--- src/rtl/adder_arbiter.sv ---
// Round-robin front end for one shared registered adder: accepts one op/cycle, result returns tagged ADD_LAT+2 cycles after accept.
// hold blocks new grants only; in-flight ops always complete and responses have no backpressure.
module adder_arbiter #(
  parameter int N       = 4,
  parameter int W       = 8,
  parameter int ADD_LAT = 1,
  parameter int CNT_W   = 16,
  localparam int IDW    = (N > 1) ? $clog2(N) : 1
) (
  input  logic             clk,
  input  logic             reset_n,
  input  logic [N-1:0]     req,
  input  logic [N*W-1:0]   a_in,
  input  logic [N*W-1:0]   b_in,
  input  logic             hold,
  output logic [N-1:0]     gnt,
  output logic             add_en,
  output logic [W-1:0]     add_a,
  output logic [W-1:0]     add_b,
  input  logic [W-1:0]     add_z,
  output logic             rsp_valid,
  output logic [IDW-1:0]   rsp_id,
  output logic [W-1:0]     rsp_data,
  output logic [CNT_W-1:0] ops_done,
  output logic             busy
);

  logic [IDW-1:0] ptr;
  logic           sel_vld;
  logic [IDW-1:0] sel_id;
  logic [W-1:0]   sel_a;
  logic [W-1:0]   sel_b;
  int             idx;

  logic [ADD_LAT:0] tag_vld;
  logic [IDW-1:0]   tag_id [ADD_LAT+1];

  // First requester at or after ptr, wrapping; only one grant per cycle.
  always_comb begin
    sel_vld = 1'b0;
    sel_id  = '0;
    sel_a   = '0;
    sel_b   = '0;
    gnt     = '0;
    idx     = 0;
    if (!hold) begin
      for (int k = 0; k < N; k++) begin
        idx = (int'(ptr) + k) % N;
        if (!sel_vld && req[idx]) begin
          sel_vld  = 1'b1;
          sel_id   = IDW'(idx);
          sel_a    = a_in[idx*W +: W];
          sel_b    = b_in[idx*W +: W];
          gnt[idx] = 1'b1;
        end
      end
    end
  end

  always_ff @(posedge clk or negedge reset_n) begin
    if (!reset_n) begin
      ptr   <= '0;
      add_a <= '0;
      add_b <= '0;
    end else if (sel_vld) begin
      ptr   <= (sel_id == IDW'(N - 1)) ? '0 : sel_id + 1'b1;
      add_a <= sel_a;
      add_b <= sel_b;
    end
  end

  // Tag stage j is valid in the cycle the op has spent j cycles inside the adder.
  always_ff @(posedge clk or negedge reset_n) begin
    if (!reset_n) begin
      tag_vld <= '0;
      for (int j = 0; j <= ADD_LAT; j++) begin
        tag_id[j] <= '0;
      end
    end else begin
      tag_vld   <= {tag_vld[ADD_LAT-1:0], sel_vld};
      tag_id[0] <= sel_id;
      for (int j = 1; j <= ADD_LAT; j++) begin
        tag_id[j] <= tag_id[j-1];
      end
    end
  end

  assign add_en = tag_vld[0];

  always_ff @(posedge clk or negedge reset_n) begin
    if (!reset_n) begin
      rsp_valid <= 1'b0;
      rsp_id    <= '0;
      rsp_data  <= '0;
      ops_done  <= '0;
    end else begin
      rsp_valid <= tag_vld[ADD_LAT];
      if (tag_vld[ADD_LAT]) begin
        rsp_id   <= tag_id[ADD_LAT];
        rsp_data <= add_z;
        ops_done <= ops_done + 1'b1;
      end
    end
  end

  assign busy = (|tag_vld) | rsp_valid;

endmodule

--- config.mk ---
export PLATFORM = asap7
export DESIGN_NAME = adder_arbiter
export DESIGN_NICKNAME = d
export VERILOG_FILES = /design/src/rtl/adder_arbiter.sv
export SDC_FILE = /design/constraint.sdc
export NUM_CORES = 1
export LEC_CHECK = 0
export ABC_CLOCK_PERIOD_IN_PS = 650
export BUFFER_PORTS_ARGS = -buffer_cell BUFx2_ASAP7_75t_R
export CAP_MARGIN = 20
export CORE_MARGIN = 1
export CORE_UTILIZATION = 50
export CORNER = WC
export DETAILED_ROUTE_END_ITERATION = 10
export PLACE_DENSITY = 0.79
export RECOVER_POWER = 100
export SYNTH_ARGS = -nofsm -noshare
export SYNTH_HDL_FRONTEND = slang
export SYNTH_SLANG_ARGS = --single-unit
export TNS_END_PERCENT = 100
--- constraint.sdc ---
# times in ps, capacitances in fF
create_clock -name clk -period 650 [get_ports clk]
set_input_delay 0 -clock clk [delete_from_list [all_inputs] [get_ports clk]]
set_output_delay 0 -clock clk [all_outputs]
set_load 10 [all_outputs]
After elaboration in Yosys (flattened, before gate mapping) --
Cells that the tools add are included.
Storage, ports and cells: input bits 79, output and inout port bits 49, flip-flop bits (word level) 51
Cells by class: bitwise gates (word level) 7, shifts and indexed selects 8, reductions and logical operators 14, add/sub/neg operators 5, equal/unequal tests 1, order comparisons 8, multiplexer cells 51
Operators with widths (number):
- $shiftx A32 B6 Y8 | 8
- $mux W8 | 10
- $mux W4 | 8
- $mux W1 | 19
- $add A16 B1 Y16 const B | 1
- $lt A3 B4 Y1 const B | 3
- $mux W2 | 6
- $or A4 B4 Y4 | 3
- $ge A3 B1 Y1 const B | 3
- $bmux W1 S2 | 4
- $demux W1 S2 | 4
- $reduce_or A2 Y1 | 4
- $logic_and A1 B1 Y1 | 7
- $add A2 B1 Y2 const B | 2
- $add A2 B2 Y2 const B | 2
- $and A1 B1 Y1 const A | 3
- $logic_not A1 Y1 | 3
- $lt A2 B3 Y1 const B | 1
- $eq A2 B2 Y1 const B | 1
- $ge A2 B1 Y1 const B | 1
- $or A1 B1 Y1 | 1

Depth between registers and ports, before layout --
Gate-level depths: netlist of run 1.
depth after elaboration 19, depth in mapped cells 9, depth with buffers taken out 6

Worst setup path after synthesis of run 1 --
No wires, ideal clock.
kind register to register, from register tag_vld[1], to register ops_done[15], arrival 494.9 ps, slack 113.1 ps, stages on the path, launching flop included 7, path through DFFASRHQNx1 > OR5x1 > OR4x1 > OR4x1 > OR4x1 > OR3x1 > XNOR2x1
RTL lines:
- start, declared | RTL line 35 | logic [ADD_LAT:0] tag_vld;
- start signal, assigned | RTL line 80 | tag_vld <= {tag_vld[ADD_LAT-1:0], sel_vld};
- end signal, assigned | RTL line 101 | ops_done <= ops_done + 1'b1;
- end, declared | RTL line 24 | output logic [CNT_W-1:0] ops_done,

Worst setup path in the final report of run 1 --
from register ptr[0], to output port gnt[2]
Between the ends: longest elaborated chain between the ends 16, elaborated cells on any way between the ends 63, classes of those cells 3 x add/sub; 8 x order compare; 33 x mux; 6 x bitwise; 13 x reduce/logical
RTL lines:
- start, declared | RTL line 28 | logic [IDW-1:0] ptr;
- start signal, assigned | RTL line 66 | ptr <= (sel_id == IDW'(N - 1)) ? '0 : sel_id + 1'b1;
- $add A2 B1 Y2 or $bmux W1 S2 (tied branches) | RTL line 48, 49
- $reduce_or A2 Y1 (no line) or $mux W1 (tied branches)
- $and A1 B1 Y1 (no line) or $mux W1 (tied branches)
- $lt A3 B4 Y1 (implied by the code), or another cell as far along | RTL line 54 | gnt[idx] = 1'b1;
- $logic_and A1 B1 Y1 (implied by the code) or $logic_not A1 Y1 (tied branches) | RTL line 54, 49
- $mux W1 (implied by the code) or $logic_and A1 B1 Y1 (tied branches) | RTL line 54, 49
- $demux W1 S2 or $mux W1 (tied branches) | RTL line 54, 49
- $or A4 B4 Y4 (no line) or $mux W1 (tied branches)
- $mux W4 or $logic_not A1 Y1 (tied branches) | RTL line 49 | if (!sel_vld && req[idx]) begin
- $mux W4 or $logic_and A1 B1 Y1 (tied branches) | RTL line 46, 49
- $or A4 B4 Y4 (no line) or $mux W1 (tied branches)
- $mux W4 or $mux W1 (tied branches) | RTL line 49, 46
- $mux W4 or $logic_not A1 Y1 (tied branches) | RTL line 46, 49
- $or A4 B4 Y4 (no line) or $logic_and A1 B1 Y1 (tied branches)
- $mux W4 * | RTL line 49
- $mux W4 * | RTL line 46 | if (!hold) begin
- end, declared | RTL line 16 | output logic [N-1:0] gnt,
Mark *: on every way between the ends. The rest lies on a longest branch, timed or not. The select of a mux whose other input is x is not followed.

==> results.cfg, run 1 <==
[route]
drt-initial-drc-count = 135
viasPerCell = 6.62
ant_nets = 0
wl_m4_um = 151
drc_errors = 0
via_count = 4595
drt-m2-wl_um = 408
detail_route.first_pass.iterations = 4
highest_layer = M5
dr_wl_m3_um = 596
wl_per_cell_um = 1.76
wirelength_um = 1220

[worst_setup_path]
endpoint_kind = output pin
worstPathRequired_ps = 650
critPathMaxStageDelay_ps = 141
worst_ep_arrival_time_ps = 601
crit_fanout = 56
cp_cell_sequence = BUFx3 > AO32x1 > OA21x2 > AND2x2 > BUFx2
crit_type = register to output pin
cp_top_family = compound AO/OA/AOI/OAI gates
path_buf_inv = 2
crit_slowest_cell = AO32x1
startpoint_type = register

[run]
drv_cap = 0

[timing]
whs_ps = 3.00
setup_violations = 0
hold_viol_final = 0
slew_violations = 0
clock_skew_ps = 9.23
fin_crit_sh_pct = 92.5
relSlewSlack_pct = 30.5
max_freq_mhz = 1660
setup_tns_ps = 0
fin_crit_ps = 601
worst_pin_slew_ps = 222
rsz0062_at_grt = no

[synthesis]
avgSynthCellArea_sq_um = 0.130
ys_seq_area_share_pct = 38.5
synthDominantCellAreaShare_pct = 38.5
yosysWarnings = 1
synthesis.area_sq_um = 50.2
yosysUniqueCellTypes = 27
synthCells = 386
synthFlopType = DFFASRHQNx1
synthTopCellsByArea = DFFASRHQNx1 (38%), AO221x1 (12%), AO21x1 (11%)
synth.largest_area_cell = DFFASRHQNx1
async_flop_share_pct = 100
yosys_register_bits = 51

[floorplan]
rows = 36
initial_core_util_pct = 51.7
die_area_sq_um = 145
core_sq_um = 97.1
dieHeight_um = 12.0
die_x_um = 12.0
io_pins = 128

[placement]
io_buffers = 127
dpl.hpwl_um = 880
gp_congestion = 0.528
place_inst = 614

[finish]
final_cells = 694
fin_nets = 701
register_area_sq_um = 19.3
drive_gt1_share_pct = 49.8
area_growth_pct = 35.6
antennaDiodeCount = 0
utilization_pct = 70.2
multi_input_comb_area_sq_um = 26.3
fillers = 550

[power]
power_uw = 364
p_per_area_mw_per_mm2 = 5350
vdd_drop_max_uv = 3310
total_leakage_power_uw = 0.671

[global_routing]
track_usage_pct = 10.4
grt_max_degree = 57
grt_pass1_wl_um = 2010
grt_overflow = 0
grt_pass1_vias = 4416

[clocking]
numCtsBuffers = 5
clk_pin_slew_ps = 69
tritoncts = built
clock-sinks = 51
cts_buffer_depth = 2
clk_latency_ps = 85
htreeDepth = 2
cts-root-buf = BUFx2

[hold_path]
hp-class = primary input to async pin

[run_status]
status = finished, final reports clean
synth_stat cells, drive strengths merged, types with 4 or more instances:
cell type,count
NOR2,4
OAI21,4
AND2,55
BUF,28
OR3,7
DFFASRHQN,51
INV,57
AND3,5
AO221,43
OR4,4
AND4,4
OR2,4
AO32,9
AO21,65
NAND2,4
OA21,22
XNOR2,11
metal layers:
| layer | GRT usage, % | vias to the layer above |
|---|---|---|
| M2 | 22.1 | 2405 |
| M7 | 0 | - |
| M4 | 3.20 | 63 |
| M3 | 21.4 | 344 |
| M6 | 0 | 0 |
| M1 | - | 1783 |
| M5 | 3.84 | 0 |
report_power, final:
| group | total [uW] | internal [uW] | switching [uW] |
|---|---|---|---|
| combinational | 238 | 98.9 | 139 |
| clock | 29.8 | 7.50 | 22.3 |
| sequential | 96.1 | 87.1 | 8.87 |
cells by family after synthesis:
kind of cell	after synthesis	share of synthesized area, %
other	1	0.0871
flip-flops	51	38.5
AO/OA/AOI/OAI	149	32.9
XOR/XNOR	12	3.86
AND/OR/NAND/NOR	88	15.6
buffers and inverters	85	9.02
worst reg2reg max path: stages (launching register included):
cell and delay, ps:
DFFASRHQNx1 102, BUFx3 93, AND2x2 66, AO32x1 104, AO221x1 74, BUFx2 28
AO21x1 26, BUFx2 25, OA21x2 30
final cells by class:
class | count | share of cell area, %
multi-input combinational | 249 | 38.7
sequential | 51 | 28.4
timing repair buffer | 207 | 22.2
inverter | 57 | 3.66
tie | 51 | 3.27
tap | 72 | 3.08
clock buffer | 5 | 0.535
clock inverter | 2 | 0.235
state kept, by name, summed over array words and instances (netlist names):
register	cells
tag_vld	2
ops_done	16
add_b	8
rsp_data	8
rsp_valid	1
rsp_id	2
add_a	8
ptr	2
tag_id	4
layout by cell type, fill, tap and decap left out, drive strengths merged:
cell / instances
XNOR2: 11
OA211: 1
INV: 59
AND2: 55
BUF: 212
AO22: 1
OA21: 22
AO32: 9
AOI21: 1
XOR2: 1
AO221: 43
OR4: 4
AND4: 4
AO33: 1
AND3: 5
NOR2: 4
OR2: 4
OAI21: 4
OR5: 1
AO21: 65
OR3: 7
DFFASRHQN: 51
AO222: 1
OA22: 1
NAND2: 4
TIEHI: 51
path summary, 6_finish.rpt:
kind | start | to | slack, ps | depth (start not counted)
max in group asynchronous | reset_n | ptr[0]$_DFFE_PN0P_ | 579 | 4
max reg2reg | ptr[0]$_DFFE_PN0P_ | add_a[4]$_DFFE_PN0P_ | 78 | 8
min in group clk | req[0] | tag_id[2]$_DFF_PN0_ | 5 | 4
min | reset_n | add_a[6]$_DFFE_PN0P_ | 3 | 4
min reg2reg | tag_id[3]$_DFF_PN0_ | tag_id[1]$_DFF_PN0_ | 66 | 1
max | ptr[0]$_DFFE_PN0P_ | gnt[2] | 49 | 5
what timing repair did:
| action | 4_1_cts | 5_1_grt |
|---|---|---|
| gates resized for setup | 0 | 0 |
| hold buffers | 73 | 0 |
| endpoints found under the hold margin | 52 | 0 |
| setup buffers | 0 | 0 |
through the flow:
stage / worst slack, ps / area [sq um]
after floorplan: 113 / 52.4
after global placement: 112 / 62.3
after detailed placement: 101 / 62.3
after CTS: 39.4 / 68.1
after global routing: 19.6 / 68.1
final: 48.9 / 68.1
No activity file was read; power rests on OpenSTA's default activity.
==> inputs of run 2 (changes only) <==
--- a/config.mk
+++ b/config.mk
@@ -12,7 +12,7 @@
 export CORE_UTILIZATION = 50
 export CORNER = WC
 export DETAILED_ROUTE_END_ITERATION = 10
-export PLACE_DENSITY = 0.79
+export PLACE_DENSITY = 0.8
 export RECOVER_POWER = 100
 export SYNTH_ARGS = -nofsm -noshare
 export SYNTH_HDL_FRONTEND = slang
==> run 2 against run 1 <==
Die area is the same. Clock skew increased by 0.64 ps. Design area grew 0.86%. Critical endpoint unchanged. Global-route usage is 0.15 points lower. Largest power group unchanged. Non-clock buffer count is 4 higher. Highest routed layer unchanged. Count of clock-buffer cells in the layout rose by 1.
==> results.cfg, run 2 (synthesized netlist as in run 1, its figures left out) <==
[run_status]
status = finished, final reports clean

[timing]
fin_crit_ps = 599
setup_violations = 0
slew_violations = 0
worst_pin_slew_ps = 221
clock_skew_ps = 9.86
fin_crit_sh_pct = 92.2
relSlewSlack_pct = 31.1
max_freq_mhz = 1670
setup_tns_ps = 0
rsz0062_at_grt = no
hold_viol_final = 0
fin_ws_ps = 50.9

[clocking]
cts_buffer_depth = 2
clock-sinks = 51
numCtsBuffers = 5
tritoncts = built
clk_latency_ps = 88
post-cts-setup-buffers = 0
cts-root-buf = BUFx2
htreeDepth = 2
clk_pin_slew_ps = 73

[route]
wirelength_um = 1240
drc_errors = 0
via_count = 4733
drt-initial-drc-count = 170
detail_route.first_pass.iterations = 4
ant_nets = 0
wl_per_cell_um = 1.78
viasPerCell = 6.77

[floorplan]
core_sq_um = 97.1
rows = 36
die_area_sq_um = 145
dieHeight_um = 12.0
io_pins = 128
initial_core_util_pct = 51.7
die_x_um = 12.0

[finish]
area_growth_pct = 36.7
layout_commonest_cell = BUFx2
fin_nets = 705
largest-register = ops_done
final_cell_mix = BUFx2 (215), AO21x1 (65), INVx1 (56), AND2x2 (55)
utilization_pct = 70.8
antennaDiodeCount = 0
largest_reg_flops = 16
drive_gt1_share_pct = 50.6

[placement]
dpl.hpwl_um = 905
io_buffers = 127
dpl_worst_slack_ps = 104
gp_congestion = 0.532

[power]
vdd_drop_max_uv = 2960
total_leakage_power_uw = 0.683
power_uw = 372
p_per_area_mw_per_mm2 = 5420

[worst_setup_path]
cp_cell_sequence = INVx2 > AND2x2 > AO32x2 > OA21x2 > AND2x2 > BUFx2
startpoint_type = register
crit_fanout = 19
crit_type = register to output pin
critPathLaunch = ptr[0]$_DFFE_PN0P_
crit_top_cell = AND2x2
r2r_start = ptr[0]$_DFFE_PN0P_
path_buf_inv = 2
critPathMaxStageDelay_ps = 147
worstPathRequired_ps = 650
crit_slowest_cell = DFFASRHQNx1
worst_ep_arrival_time_ps = 599
cp_top_family = compound AO/OA/AOI/OAI gates
endpoint_kind = output pin

[global_routing]
track_usage_pct = 10.2
grt_pass1_vias = 4408
grt_overflow = 0
grt_pass1_wl_um = 2000
grt_max_degree = 49

[hold_path]
hold_start = req[0]
hp-class = primary input to register

[run]
drv_cap = 0
[run 2: changes by cell type in the layout (fill, tap and decap cells not counted)]
cell,previous run,this run
AO32x1,9,8
AO32x2,0,1
BUFx2,211,215
BUFx3,1,0
BUFx6f,0,1
BUFx8,0,1
INVx1,57,56
INVx2,0,1
INVx3,1,0
INVx5,0,1
[run 2: metal layers]
metal | global-route usage (%) | routed length, um | vias to the layer above
M2 | 22.2 | 420 | 2469
M6 | 0 | 0 | 0
M5 | 3.70 | 68 | 0
M1 | - | - | 1792
M7 | 0 | 0 | -
M4 | 2.74 | 148 | 73
M3 | 21.2 | 605 | 399
[run 2: area by class of cell]
cell class                 instances  area (sq um)
fill                             535          28.4
multi-input combinational        249          26.3
sequential                        51          19.3
timing repair buffer             211          15.5
inverter                          57          2.51
tie                               51          2.23
tap                               72          2.10
clock buffer                       6         0.539
clock inverter                     2         0.190
[run 2: worst reg2reg max path, stage delays in order (launching register included)]
cell,delay (ps)
DFFASRHQNx1,151
INVx2,71
AO32x1,126
AO221x1,77
BUFx2,28
AO21x1,26
BUFx2,25
OA21x2,30
[run 2: through the flow]
step,std cells,instance area [sq um],hold WS (ps)
after floorplan,436,52.4,-28.2
after global routing,699,68.7,1.28
after detailed placement,615,62.4,35.7
after CTS,697,68.5,1.77
final,699,68.7,1.34
after global placement,615,62.4,34.9
[run 2: worst paths after layout]
check	cells past startpoint	slack, ps	end
max in group asynchronous	5	561	add_b[3]$_DFFE_PN0P_
setup reg to reg	7	93	add_a[4]$_DFFE_PN0P_
hold reg to reg	1	59	tag_id[0]$_DFF_PN0_
min in group asynchronous	5	16	ops_done[5]$_DFFE_PN0P_
setup / recovery	6	51	gnt[2]
hold / removal	4	1	tag_id[2]$_DFF_PN0_
[run 2: repair_timing]
action,CTS,global route
setup endpoints to repair,0,2
resized for setup,0,1
hold endpoints to repair,53,1
hold buffers,74,2
[run 2: power by group]
part / internal (uW) / switching (uW)
sequential: 87.2 / 9.64
combinational: 100 / 139
clock: 11.9 / 24.1
==> inputs of run 3 (changes only) <==
--- a/config.mk
+++ b/config.mk
@@ -6,14 +6,15 @@
 export NUM_CORES = 1
 export LEC_CHECK = 0
 export ABC_CLOCK_PERIOD_IN_PS = 650
-export BUFFER_PORTS_ARGS = -buffer_cell BUFx2_ASAP7_75t_R
 export CAP_MARGIN = 20
 export CORE_MARGIN = 1
 export CORE_UTILIZATION = 50
 export CORNER = WC
 export DETAILED_ROUTE_END_ITERATION = 10
-export PLACE_DENSITY = 0.8
+export DONT_BUFFER_PORTS = 1
+export PLACE_DENSITY = 0.69
 export RECOVER_POWER = 100
+export SKIP_LAST_GASP = 1
 export SYNTH_ARGS = -nofsm -noshare
 export SYNTH_HDL_FRONTEND = slang
 export SYNTH_SLANG_ARGS = --single-unit
==> run 3 against run 2 <==
The flow now finishes with violations (max-slew violations). Final cell count fell by 14%. Register-to-register slack worse by 52 ps. Design area decreased by 11%. Global-route usage down 0.77 points. Critical path depth unchanged. Via count decreased by 11%. Clock skew increased by 0.41 ps. Total power fell by 4.5%.
==> results.cfg, run 3 (synthesized netlist as in run 1, its figures left out) <==
[placement]
place_inst = 488
gp_congestion = 0.540
io_buffers = 0
place_area_sq_um = 53.1
dpl.hpwl_um = 817

[finish]
largest-register = ops_done
layout_commonest_cell = BUFx2
final_cell_mix = BUFx2 (116), AO21x1 (65), INVx1 (56), AND2x2 (55)
final_cells = 600
antennaDiodeCount = 0
fin_area_sq_um = 61.4
largest_reg_flops = 16
area_growth_pct = 22.3
fin_nets = 606
drive_gt1_share_pct = 41.1
utilization_pct = 63.3

[floorplan]
io_pins = 128
rows = 36
die_area_sq_um = 145
initial_core_util_pct = 51.7
dieHeight_um = 12.0
die_x_um = 12.0
core_sq_um = 97.1

[power]
p_per_area_mw_per_mm2 = 5790
vdd_drop_max_uv = 2880
total_leakage_power_uw = 0.571
power_uw = 356

[route]
viasPerCell = 7.04
wl_per_cell_um = 1.92
detail_route.first_pass.iterations = 4
ant_nets = 0
via_count = 4225
drt-initial-drc-count = 182
drc_errors = 0
wirelength_um = 1150

[global_routing]
grt-busiest-layer = M2
grt_max_degree = 52
use_m2_pct = 20.1
grt_overflow = 0
use_m3_pct = 17.7
grt_pass1_vias = 3837
grt_pass1_wl_um = 1850
track_usage_pct = 9.45
m4_usage_pct = 5.27

[clocking]
cts-root-buf = BUFx2
clock-sinks = 51
cts_buffer_depth = 2
clk_latency_ps = 86
clk_pin_slew_ps = 72
htreeDepth = 2
numCtsBuffers = 5
tritoncts = built

[timing]
setup_tns_ps = 0
rsz0062_at_grt = no
max_freq_mhz = 1620
slew_violations = 52
hold_viol_final = 0
worst_pin_slew_ps = 347
fin_crit_ps = 617
relSlewSlack_pct = -8.33
clock_skew_ps = 10.3
setup_violations = 0
fin_crit_sh_pct = 95.0

[worst_setup_path]
worstPathRequired_ps = 650
endpoint_kind = output pin
crit_fanout = 19
startpoint_type = register
crit_type = register to output pin
worst_ep_arrival_time_ps = 617

[run_status]
violations = max-slew violations
status = finished with violations

[hold_path]
hp-class = primary input to register

[run]
drv_cap = 0
[run 3: cell count changes in the layout (fill, tap and decap cells not counted)]
cell,change
BUFx10,+1
INVx5,-1
BUFx6f,-1
INVx4,+1
AO32x2,-1
BUFx8,-1
BUFx2,-99
AO32x1,+1
BUFx4,+1
[run 3: repair_timing]
item / in CTS / in global routing
endpoints found under the hold margin: 78 / 2
setup buffers: 0 / 0
hold buffers: 101 / 3
[run 3: layout make-up]
cell class	count	area (sq um)
Fill cell	549	35.7
Multi-Input combinational cell	249	26.3
Sequential cell	51	19.3
Timing Repair Buffer	112	8.19
Inverter	57	2.51
Tie cell	51	2.23
Tap cell	72	2.10
Clock buffer	6	0.569
Clock inverter	2	0.175
[run 3: power breakdown]
part / leakage, uW / internal (uW) / switching (uW)
sequential: 0.119 / 87.2 / 9.50
combinational: 0.440 / 89.6 / 133
clock: 0.0118 / 12.7 / 22.7
[run 3: final timing paths]
path                                     start  slack [ps]  cells past startpoint                      end
max reg2reg                 ptr[0]$_DFFE_PN0P_          41                     10     add_a[0]$_DFFE_PN0P_
min reg2reg                tag_id[3]$_DFF_PN0_          55                      1      tag_id[1]$_DFF_PN0_
max in group asynchronous              reset_n         485                      5  ops_done[3]$_DFFE_PN0P_
max                         ptr[0]$_DFFE_PN0P_          33                      6                   gnt[2]
min in group asynchronous              reset_n          65                      5  ops_done[6]$_DFFE_PN0P_
min                                   a_in[23]           4                      4     add_a[7]$_DFFE_PN0P_
[run 3: critical path, stage by stage, from the launching register on]
cell	delay [ps]
DFFASRHQNx1	149
INVx2	59
AND2x2	42
AO32x1	112
OA21x2	75
AND2x2	34
BUFx2	58
[run 3: metrics by stage]
stage	setup slack [ps]	hold WS [ps]
6_report	32.8	4.05
5_1_grt	7.32	0.791
4_1_cts	28.5	-45.5
3_5_place_dp	100	-26.7
3_3_place_gp	106	-27.0
2_1_floorplan	113	-28.2
[run 3: metal layers]
metal	part of all wire [%]	routed length, um
M2	31	361
M3	44	511
M4	19	216
M5	5.6	65
M6	0	0
M7	0	0
